<file path="src/rtl/keypad_matrix_emulator_if.sv">
// Request port of the keypad matrix emulator: a sequencer asks for one key press.
// Ports: key_code/key_valid from the master; key_ready/key_done/key_err back from the slave.
// key_ready is high only while the emulator is idle; requests while busy are dropped.
interface keypad_matrix_emulator_if;
  logic [3:0] key_code;
  logic       key_valid;
  logic       key_ready;
  logic       key_done;
  logic       key_err;

  modport master (
    output key_code,
    output key_valid,
    input  key_ready,
    input  key_done,
    input  key_err
  );

  modport slave (
    input  key_code,
    input  key_valid,
    output key_ready,
    output key_done,
    output key_err
  );
endinterface

</file>
<file path="src/rtl/keypad_matrix_emulator.sv">
// 4x4 membrane keypad model: returns the active-low column pattern of a pressed key.
// Latency: row-to-column path is combinational; contact closes the cycle after acceptance.
// Backpressure: key_ready high only in IDLE; key_valid while busy is ignored, not queued.
// Ports: clk, rst (sync, active-high), req (request interface, slave side),
//        lin_matriz (row drive in, active-low), col_matriz (column return, active-low),
//        contact (1 = switch closed, for debug/checking).
module keypad_matrix_emulator #(
  parameter int BOUNCE_CYCLES  = 8,
  parameter int HOLD_CYCLES    = 128,
  parameter int RELEASE_CYCLES = 32
) (
  input  logic                           clk,
  input  logic                           rst,
  keypad_matrix_emulator_if.slave        req,
  input  logic [3:0]                     lin_matriz,
  output logic [3:0]                     col_matriz,
  output logic                           contact
);

  localparam int MAX_BH = (BOUNCE_CYCLES > HOLD_CYCLES) ? BOUNCE_CYCLES : HOLD_CYCLES;
  localparam int MAX_C  = (MAX_BH > RELEASE_CYCLES) ? MAX_BH : RELEASE_CYCLES;
  localparam int CW     = (MAX_C > 1) ? $clog2(MAX_C) : 1;

  // Terminal counts; B_LAST is unused when BOUNCE_CYCLES = 0 (state never entered).
  localparam logic [CW-1:0] B_LAST = CW'(BOUNCE_CYCLES - 1);
  localparam logic [CW-1:0] H_LAST = CW'(HOLD_CYCLES - 1);
  localparam logic [CW-1:0] R_LAST = CW'(RELEASE_CYCLES - 1);

  typedef enum logic [1:0] {
    S_IDLE,
    S_BOUNCE,
    S_HOLD,
    S_RELEASE
  } state_t;

  state_t        state;
  logic [CW-1:0] cnt;
  logic [3:0]    row_q;
  logic [3:0]    col_q;
  logic          ready_q;
  logic          done_q;
  logic          err_q;

  // {valid, row mask, col mask} for a key code.
  function automatic logic [8:0] key_masks(input logic [3:0] code);
    logic [8:0] m;
    m = {1'b0, 4'b1111, 4'b1111};
    case (code)
      4'h1: m = {1'b1, 4'b0111, 4'b0111};
      4'h2: m = {1'b1, 4'b0111, 4'b1011};
      4'h3: m = {1'b1, 4'b0111, 4'b1101};
      4'h4: m = {1'b1, 4'b1011, 4'b0111};
      4'h5: m = {1'b1, 4'b1011, 4'b1011};
      4'h6: m = {1'b1, 4'b1011, 4'b1101};
      4'h7: m = {1'b1, 4'b1101, 4'b0111};
      4'h8: m = {1'b1, 4'b1101, 4'b1011};
      4'h9: m = {1'b1, 4'b1101, 4'b1101};
      4'hA: m = {1'b1, 4'b1110, 4'b0111};
      4'h0: m = {1'b1, 4'b1110, 4'b1011};
      4'hB: m = {1'b1, 4'b1110, 4'b1101};
      default: m = {1'b0, 4'b1111, 4'b1111};
    endcase
    return m;
  endfunction

  logic [8:0] req_masks;
  assign req_masks = key_masks(req.key_code);

  always_ff @(posedge clk) begin
    if (rst) begin
      state   <= S_IDLE;
      cnt     <= '0;
      contact <= 1'b0;
      ready_q <= 1'b1;
      done_q  <= 1'b0;
      err_q   <= 1'b0;
      row_q   <= 4'b1111;
      col_q   <= 4'b1111;
    end else begin
      done_q <= 1'b0;
      err_q  <= 1'b0;
      case (state)
        S_IDLE: begin
          // ready_q is high whenever we are here, so key_valid alone accepts.
          if (req.key_valid) begin
            if (req_masks[8]) begin
              row_q   <= req_masks[7:4];
              col_q   <= req_masks[3:0];
              contact <= 1'b1;
              ready_q <= 1'b0;
              cnt     <= '0;
              state   <= (BOUNCE_CYCLES == 0) ? S_HOLD : S_BOUNCE;
            end else begin
              err_q <= 1'b1;
            end
          end
        end
        S_BOUNCE: begin
          if (cnt == B_LAST) begin
            cnt     <= '0;
            contact <= 1'b1;
            state   <= S_HOLD;
          end else begin
            // Closed on the first bounce cycle, so toggling tracks ~cnt[0].
            cnt     <= cnt + CW'(1);
            contact <= ~contact;
          end
        end
        S_HOLD: begin
          if (cnt == H_LAST) begin
            cnt     <= '0;
            contact <= 1'b0;
            state   <= S_RELEASE;
          end else begin
            cnt <= cnt + CW'(1);
          end
        end
        S_RELEASE: begin
          if (cnt == R_LAST) begin
            cnt     <= '0;
            ready_q <= 1'b1;
            done_q  <= 1'b1;
            state   <= S_IDLE;
          end else begin
            cnt <= cnt + CW'(1);
          end
        end
        default: state <= S_IDLE;
      endcase
    end
  end

  // Any driven row that hits the key's row connects the column, so a
  // non-one-hot drive behaves like the physical matrix.
  assign col_matriz = (contact && ((~lin_matriz & ~row_q) != 4'b0000)) ? col_q : 4'b1111;

  assign req.key_ready = ready_q;
  assign req.key_done  = done_q;
  assign req.key_err   = err_q;

endmodule

</file>
<file path="src/flat_wrapper.sv">
// flat-port wrapper written by rule: the top's interface ports become plain ports
module keypad_matrix_emulator_flat 
#(
  parameter int BOUNCE_CYCLES  = 8,
  parameter int HOLD_CYCLES    = 128,
  parameter int RELEASE_CYCLES = 32
)
  (clk, rst, lin_matriz, col_matriz, contact, req_key_code, req_key_valid, req_key_ready, req_key_done, req_key_err);
  keypad_matrix_emulator_if req_i ();
  input  logic clk;
  input  logic rst;
  input  logic [3:0] lin_matriz;
  output logic [3:0] col_matriz;
  output logic contact;
  input wire logic [$bits(req_i.key_code)-1:0] req_key_code;
  input wire logic [$bits(req_i.key_valid)-1:0] req_key_valid;
  output wire logic [$bits(req_i.key_ready)-1:0] req_key_ready;
  output wire logic [$bits(req_i.key_done)-1:0] req_key_done;
  output wire logic [$bits(req_i.key_err)-1:0] req_key_err;
  assign req_i.key_code = req_key_code;
  assign req_i.key_valid = req_key_valid;
  assign req_key_ready = req_i.key_ready;
  assign req_key_done = req_i.key_done;
  assign req_key_err = req_i.key_err;
  keypad_matrix_emulator #(.BOUNCE_CYCLES(BOUNCE_CYCLES), .HOLD_CYCLES(HOLD_CYCLES), .RELEASE_CYCLES(RELEASE_CYCLES)) u_core (.clk(clk), .rst(rst), .req(req_i), .lin_matriz(lin_matriz), .col_matriz(col_matriz), .contact(contact));
endmodule
</file>
<file path="config.mk">
export PLATFORM = ihp-sg13g2
export DESIGN_NAME = keypad_matrix_emulator_flat
export DESIGN_NICKNAME = d
export VERILOG_FILES = /design/src/rtl/keypad_matrix_emulator_if.sv /design/src/rtl/keypad_matrix_emulator.sv /design/src/flat_wrapper.sv
export SDC_FILE = /design/constraint.sdc
export NUM_CORES = 1
export LEC_CHECK = 0
export ABC_AREA = 1
export BUFFER_PORTS_ARGS = -buffer_cell sg13g2_buf_4
export CAP_MARGIN = 20
export CORE_UTILIZATION = 51
export DETAILED_ROUTE_END_ITERATION = 12
export MAX_ROUTING_LAYER = Metal4
export PLACE_DENSITY = 0.77
export RECOVER_POWER = 25
export SETUP_SLACK_MARGIN = 0.2
export SKIP_CTS_REPAIR_TIMING = 1
export SYNTH_ARGS = -nofsm -noshare
export SYNTH_HDL_FRONTEND = slang
export SYNTH_SLANG_ARGS = --single-unit
</file>
<file path="constraint.sdc">
create_clock -name clk -period 0.9 [get_ports clk]
set_input_delay 0 -clock clk [delete_from_list [all_inputs] [get_ports clk]]
set_output_delay 0 -clock clk [all_outputs]
set_load 0.05 [all_outputs]
</file>
Word-level counts from Yosys, hierarchy flattened

Memories as Yosys holds them, arrays and structs flattened.
Index checks and enable logic that the tools add are counted.

Bits in registers: 21
Memory bits (read-only): 128
Input port bits: 11
Output and inout bits: 8
Logic and storage cells: 64
Memories: 1

Memories:

| memory           | words | width | read ports | clocked after memory_dff | write ports | line                         | RTL |
|---|---|---|---|---|---|---|---|
| (name not given) | 16    | 8     | 1          | 0                        | 0           | keypad_matrix_emulator.sv:48 | `case (code)` |

Add/sub/neg operators: 1
Eq/ne operators: 11
Mux-type cells: 24
Bitwise gates (word level): 7
Reductions and logical operators: 12

Operators by type and width:

| operator                                               | count |
|---|---|
| 2-to-1 mux 7 bit                                       | 5 |
| one-hot mux 7 bit (4 select lines)                     | 1 |
| 2-to-1 mux 2 bit                                       | 5 |
| 2-to-1 mux 1 bit                                       | 9 |
| inequality test 2 x 1 -> 1 bit (second input constant) | 4 |
| inverter 4 bit                                         | 2 |
| one-hot mux 2 bit (4 select lines)                     | 1 |
| AND reduction 4 bit                                    | 2 |
| adder 7 x 1 -> 7 bit (second input constant)           | 1 |
| equality test 7 x 3 -> 1 bit (second input constant)   | 1 |
| equality test 7 x 5 -> 1 bit (second input constant)   | 1 |
| equality test 7 bit (second input constant)            | 1 |
| AND reduction 5 bit                                    | 1 |
| AND 4 bit                                              | 1 |
| equality test 2 bit (second input constant)            | 2 |
| 2-to-1 mux 4 bit                                       | 1 |
| inverter 1 bit                                         | 4 |
| nonzero test 4 bit                                     | 1 |
| one-hot mux 1 bit (3 select lines)                     | 1 |
| AND reduction 3 bit                                    | 1 |
| nonzero test 3 bit                                     | 1 |
| OR reduction 3 bit                                     | 1 |
| equality test 2 x 1 -> 1 bit (second input constant)   | 1 |
| logical NOT 2 bit                                      | 1 |
| other kinds (6)                                        | 6 |

Logic depth before layout (Yosys ltp)

Gate-level depths: netlist of the first run.

Depth after elaboration: 5
Gate-level depth with buffers: 10
Depth with buffers taken out: 10

Least setup slack after synthesis of the first run

No wires, ideal clock.

Kind: flip-flop to flip-flop
Start point: register u_core.cnt[0]
End point: register u_core.cnt[5]
Library setup time: 0.121 ns
Arrival time: 0.740 ns
Required time: 0.779 ns
Slack: 0.039 ns
Cell stages (with the launch flop): 8
Path buffers: 0
Period minus slack after synthesis: 0.861 ns
Cell sequence: dfrbpq_1 -> nand2_2 -> nor2_2 -> nand2_2 -> nor2_2 -> nand4_1 -> nand2_2 -> nor3_1

Cells in the longest elaborated chain, start to end: 3
Elaborated cells between the ends (all ways): 8
Classes of those cells: 1 x add/sub; 3 x eq/ne; 4 x mux

RTL lines:

| element                                      | line                                                                                        | RTL |
|---|---|---|
| from (decl)                                  | keypad_matrix_emulator.sv:37                                                                | `logic [CW-1:0] cnt;` |
| from (signal assigned)                       | keypad_matrix_emulator.sv:105                                                               | `cnt <= cnt + CW'(1);` |
| from (signal assigned)                       | keypad_matrix_emulator.sv:115                                                               | `cnt <= cnt + CW'(1);` |
| from (signal assigned)                       | keypad_matrix_emulator.sv:125                                                               | `cnt <= cnt + CW'(1);` |
| adder 7 x 1 -> 7 bit (tied with other cells) | keypad_matrix_emulator.sv:105, keypad_matrix_emulator.sv:115, keypad_matrix_emulator.sv:125 |  |
| 2-to-1 mux 7 bit (on tied branches)          | keypad_matrix_emulator.sv:119, keypad_matrix_emulator.sv:99, keypad_matrix_emulator.sv:110  |  |
| one-hot mux 7 bit (4 select lines) (*)       | keypad_matrix_emulator.sv:82                                                                | `case (state)` |

Mark *: on every way between the ends. The rest lies on a longest branch, timed or not.
A chain may end at the register's enable or synchronous reset.

Final worst setup path of the first run

Same ends and word-level chain as after synthesis.

==> out/metrics.yaml, run 1 <==
vias: 1244
num_antenna_cells: 0
synth-compound-area-share_pct: 13.2
utilization_pct: 77.1
yosys_warnings: 1
antenna_found_initial: 0
h-tree-depth: 2
ir_drop_v: 0.00497
powerDensity_nw_per_um2: 720
cp-start-kind: "flip-flop"
drive_gt1_share_pct: 27.7
busiest_layer: "Metal2"
fp.dieW_um: 99.2
synthMuxAreaShare_pct: 0
root_buffer: "buf_2"
status: "finished with violations"
timing.hold.ws_ps: 55.4
critPathKind: "flip-flop to flip-flop"
use_metal2_pct: 13.9
vias_per_cell: 5.29
syn_area_per_cell_sq_um: 13.7
synthTopCellsByArea: "dfrbpq_1, nand2_1, nor2_1"
synth_comb_area_leader: "simple AND/OR/NAND/NOR gates"
clockBufferDepth: 2
p_leak_nw: 72.8
drv_cap: 0
period_needed_ps: 951
worstPathMaxFanout: 4
layout_setup_ws_ps: -51.3
overflow: 0
grt_pass1_vias: 1076
cts_tree: "done"
grt_max_degree: 9
drv_fanout: 0
cp.arrival_ps: 1030
clk_pin_slew_ps: 60
syn-instance-count: 153
rsz0062_at_grt: "true"
cts_sinks: 20
drc: 0
dpl.hpwl_um: 2980
area_growth_pct: 41.7
tapCellCount: 0
grt_pass1_wl_um: 5750
place_area_sq_um: 2590
port_buffers: 17
wl_metal3_um: 1770
syn_area_sq_um: 2100
wirelength_um: 4350
yosys.area.top_type: "dfrbpq_1"
grtUsagemetal3_pct: 8.32
crit_path_end_kind: "flip-flop"
die_h_um: 99.2
die_area_sq_um: 9830
clock_latency_ps: 200
synth_xor_area_share_pct: 0.692
io_pins: 19
dr.pass1.iters: 4
gp_congestion: 0.533
finalHoldViolCount: 0
yosysTopAreaCellShare_pct: 46.7
track_usage_pct: 7.50
metal4_usage_pct: 0
final_area_sq_um: 2980
slew_viol_final: 0
finClkSkew_ps: 8.24
drt-metal2-wl_um: 2450
yosysSeqAreaShare_pct: 46.7
cp_data_required_time_ps: 980
synth_simple_gate_area_share_pct: 32.2
violations: "negative setup slack"
hold_class: "input pin to flip-flop"
cts_inserted_buffers: 5
core_area_sq_um: 3860
postRouteAntennaNets: 0
finalSetupViolCount: 8
dr_wl_metal4_um: 131
wl_per_cell_um: 18.5
total_power_w: 0.00214
max_freq_mhz: 1050
synth-seq-cells: 20
drtIter0Drc: 67
post-route-period-util_pct: 106
max_slew.worst_pin.slew_ps: 221
yosysUniqueCellTypes: 25
rows: 16
start_util_pct: 54.4
slew_headroom_pct: 91.2
fin_nets: 245
final cells by class:
cell class                 instances  area [sq um]
timing repair buffer              56           548
sequential                        20          1000
multi-input combinational        108          1070
clock buffer                       8          67.1
tie                               21           152
inverter                          22           140
fill                             174           885
synth_stat cells, drive strengths merged:
master	n
nand3b	1
dfrbpq	20
buf	2
nor4	2
nand4	1
nor3	7
nor2	22
nand2	28
o21ai	10
nand2b	3
nor2b	4
a221oi	1
inv	22
nand3	9
tiehi	1
a22oi	5
a21oi	13
xnor2	1
and3	1
placed cells by master (no fill, tap or decap), types with 2 or more instances in the layout:
master         count
inv_4              3
inv_1             17
buf_8              3
nor3_1             3
nor2b_1            2
a21oi_2            5
dfrbpq_1           9
nand2_2            9
nor2_2             8
buf_4             10
dfrbpq_2          11
a21oi_1            8
nand2b_1           3
nor2b_2            2
buf_2              6
nand3_1            9
nand2_1           19
dlygate4sd3_1      2
tiehi             21
nor2_1            14
o21ai_1           10
nor4_2             2
a22oi_1            5
inv_2              2
nor3_2             4
buf_1             43
worst paths after layout:
kind                           to  depth (start not counted)  slack (ps)             from
hold reg to reg   u_core.row_q[0]                          2         310  u_core.row_q[0]
hold / removal    u_core.row_q[0]                          3          60  req_key_code[2]
setup / recovery    u_core.cnt[5]                          7         -50    u_core.cnt[0]
setup reg to reg    u_core.cnt[5]                          7         -50    u_core.cnt[0]
worst max-delay path: stages, from the launching register on:
cell and delay [ps]:
dfrbpq_2 210, nand2_2 90, nor2_2 80, nand2_2 80
nor2_2 70, nand4_1 180, nand2_2 80, nor3_2 40
per-layer routing:
metal | share of wire (%) | vias to the layer above
Metal5 | 0 | -
Metal4 | 3.0 | 0
Metal3 | 41 | 33
Metal2 | 56 | 552
Metal1 | - | 659
power breakdown:
part / internal [W] / switching (W)
clock: 0.000148 / 0.000195
combinational: 0.000200 / 0.000302
sequential: 0.00127 / 0.0000316
metrics by stage:
| step | TNS, ps | setup slack (ps) | cells |
|---|---|---|---|
| after CTS | -186 | -54.5 | 207 |
| after global routing | -1080 | -141 | 235 |
| after global placement | 0 | 24.0 | 199 |
| after floorplan | 0 | 50.6 | 173 |
| after detailed placement | -45.7 | -20.6 | 199 |
| final | -255 | -51.3 | 235 |
sequential cells by signal, summed over array words and instances, names as in the netlist:
signal / count
u_core.req.key_ready: 1
u_core.col_q: 3
u_core.state: 2
u_core.req.key_done: 1
u_core.row_q: 4
u_core.contact: 1
u_core.cnt: 7
u_core.req.key_err: 1
kinds of logic (layout without fill, tap and decap cells):
| group | count (synthesis) | after routing |
|---|---|---|
| buf+inv | 24 | 86 |
| simple gates | 78 | 78 |
| flops | 20 | 20 |
| compound gates | 29 | 29 |
| xor+xnor | 1 | 1 |
| other cells | 1 | 21 |
Note: power is estimated with default switching activity, not from simulation.
==> run 2: changes to the inputs <==
Settings changed: CORE_AREA set to 18 18 81 84, CORE_UTILIZATION 51 to not set, DIE_AREA set to 0 0 99 102, PLACE_DENSITY 0.77 to not set, PLACE_DENSITY_LB_ADDON set to 0.1.
Clock period 0.9 ns to 1 ns, I/O delays scaled along.
==> run 2 against run 1 <==
Effect of this change: the run still ends with negative setup slack unresolved; flip-flop and latch count unchanged; wire length grew 4.6%; register-to-register slack better by 50 ps; count of clock-buffer cells in the layout did not move; hold slack better by 6.6 ps; die area up 2.7%; critical path type unchanged.
==> out/metrics.yaml, run 2 (same netlist as run 1, synthesis figures left out) <==
total_power_w: 0.00190  # -11%
wirelength_um: 4550  # +4.6%
final_cell_mix: "buf_1, tiehi, nand2_1, inv_1, nor2_2"
slew_viol_final: 0  # unchanged
cts_sinks: 20  # unchanged
drv_fanout: 0  # unchanged
dpl.cell_count: 193  # -3.0%
final_common_cell: "buf_1"
track_usage_pct: 8.12  # +0.62 points
cts_inserted_buffers: 5  # unchanged
finClkSkew_ps: 5.27  # -2.96 ps
die_h_um: 102  # +2.9%
wl_per_cell_um: 19.9  # +7.8%
grt_max_degree: 9  # unchanged
crit_path_frequent_cell: "nand2_2"
dpl.hpwl_um: 3250  # +8.9%
vias_per_cell: 5.36  # +1.2%
vias: 1222  # -1.8%
tapCellCount: 0  # unchanged
drv_cap: 0  # unchanged
status: "finished with violations"
drive_gt1_share_pct: 29.4  # +1.7 points
largest-register: "u_core.cnt"
rsz0062_at_grt: "true"
port_buffers: 17  # unchanged
hold_path_depth: 3  # unchanged
cp_cell_sequence: "nand2_2 -> nor2_2 -> nand2_2 -> nor2_2 -> nand4_1 -> buf_2 -> nand2_2 -> nor3_2"
crit_family: "simple AND/OR/NAND/NOR gates"
cp.arrival_ps: 1090  # +60 ps
fp.dieW_um: 99  # -0.16%
largest_registers: "u_core.cnt (7), u_core.row_q (4), u_core.col_q (3)"
start_util_pct: 52.4  # -2.0 points
drc: 0  # unchanged
largest_reg_flops: 7  # unchanged
ir_drop_v: 0.00723  # +45%
io_pins: 19  # unchanged
slew_headroom_pct: 91.1  # about the same
critPathKind: "flip-flop to flip-flop"
clk_pin_slew_ps: 60  # about the same
postRouteAntennaNets: 0  # unchanged
num_antenna_cells: 0  # unchanged
clockBufferDepth: 2  # unchanged
post-route-period-util_pct: 101  # -5.1 points
drtIter0Drc: 106  # +58%
crit_path_end_kind: "flip-flop"
cp_data_required_time_ps: 1080  # +100 ps
root_buffer: "buf_2"
cpPeakStageDelay_ps: 210  # about the same
clock_latency_ps: 190  # about the same
crit_slowest_cell: "dfrbpq_2"
worstPathMaxFanout: 4  # unchanged
h-tree-depth: 2  # unchanged
instances_no_fill: 228  # -3.0%
p_leak_nw: 82.6  # +13%
violations: "negative setup slack"
grt_pass1_vias: 1065  # -1.0%
finalHoldViolCount: 0  # unchanged
period_needed_ps: 1010  # +54.9 ps
hold_class: "input pin to flip-flop"
powerDensity_nw_per_um2: 654  # -9.2%
fin_nets: 238  # -2.9%
dpl_worst_slack_ps: 22.3  # +42.9 ps
cts_tree: "done"
antenna_found_initial: 0  # unchanged
dr.pass1.iters: 4  # unchanged
die_area_sq_um: 10100  # +2.7%
cp-start-kind: "flip-flop"
gp_congestion: 0.584  # +9.5%
max_slew.worst_pin.slew_ps: 222  # +1.69 ps
finalSetupViolCount: 2  # -6
max_freq_mhz: 994  # -5.5%
grt_pass1_wl_um: 6360  # +11%
path_buf_inv: 1  # +1
layout_setup_ws_ps: -6.23  # +45.1 ps
path_depth: 8  # +1
area_growth_pct: 38.5
core_area_sq_um: 4010  # +3.9%
rows: 17  # +1
r2r_cells: 8  # +1
overflow: 0  # unchanged
==> run 2: stage by stage <==
stage	area [sq um]	TNS (ps)	hold slack [ps]	util, %
after floorplan	2250	0	93.2	-
after global placement	2510	0	173	62.7
after global routing	2910	-432	65.3	72.5
final	2910	-7.97	62.0	72.5
after detailed placement	2510	0	171	62.7
after CTS	2580	-0.123	-42.7	64.4
==> run 2: worst reg2reg max path: cells and delay by family (launching register included) <==
family,cells,stage delay [ps]
simple gates,7,580
flops,1,210
buf+inv,1,110
==> run 2: path summary, 6_finish.rpt <==
kind	slack, ps	startpoint	endpoint
min reg2reg	320	u_core.col_q[3]	u_core.col_q[3]
max reg2reg	-6	u_core.cnt[1]	u_core.cnt[5]
min	60	rst	u_core.row_q[3]
max	-6	u_core.cnt[1]	u_core.cnt[5]
==> run 2: routing by layer <==
metal   vias up  track usage (%)  wire [um]
Metal1      642                -          -
Metal2      532             16.9       2720
Metal3       48             7.51       1560
Metal4        0           0.0940        273
Metal5        -                -          0
==> run 2: layout make-up <==
cell class / instances / area, sq um
repair buffers: 49 / 501
tie cells: 21 / 152
inverters: 22 / 134
multi-input cells: 108 / 1050
clock buffers: 8 / 67.1
fillers: 202 / 1100
flip-flops and latches: 20 / 1000
==> run 2: report_power, final <==
part / switching [W] / internal [W]
registers: 0.0000308 / 0.00114
logic: 0.000261 / 0.000162
clock network: 0.000177 / 0.000133
total: 0.000469 / 0.00143
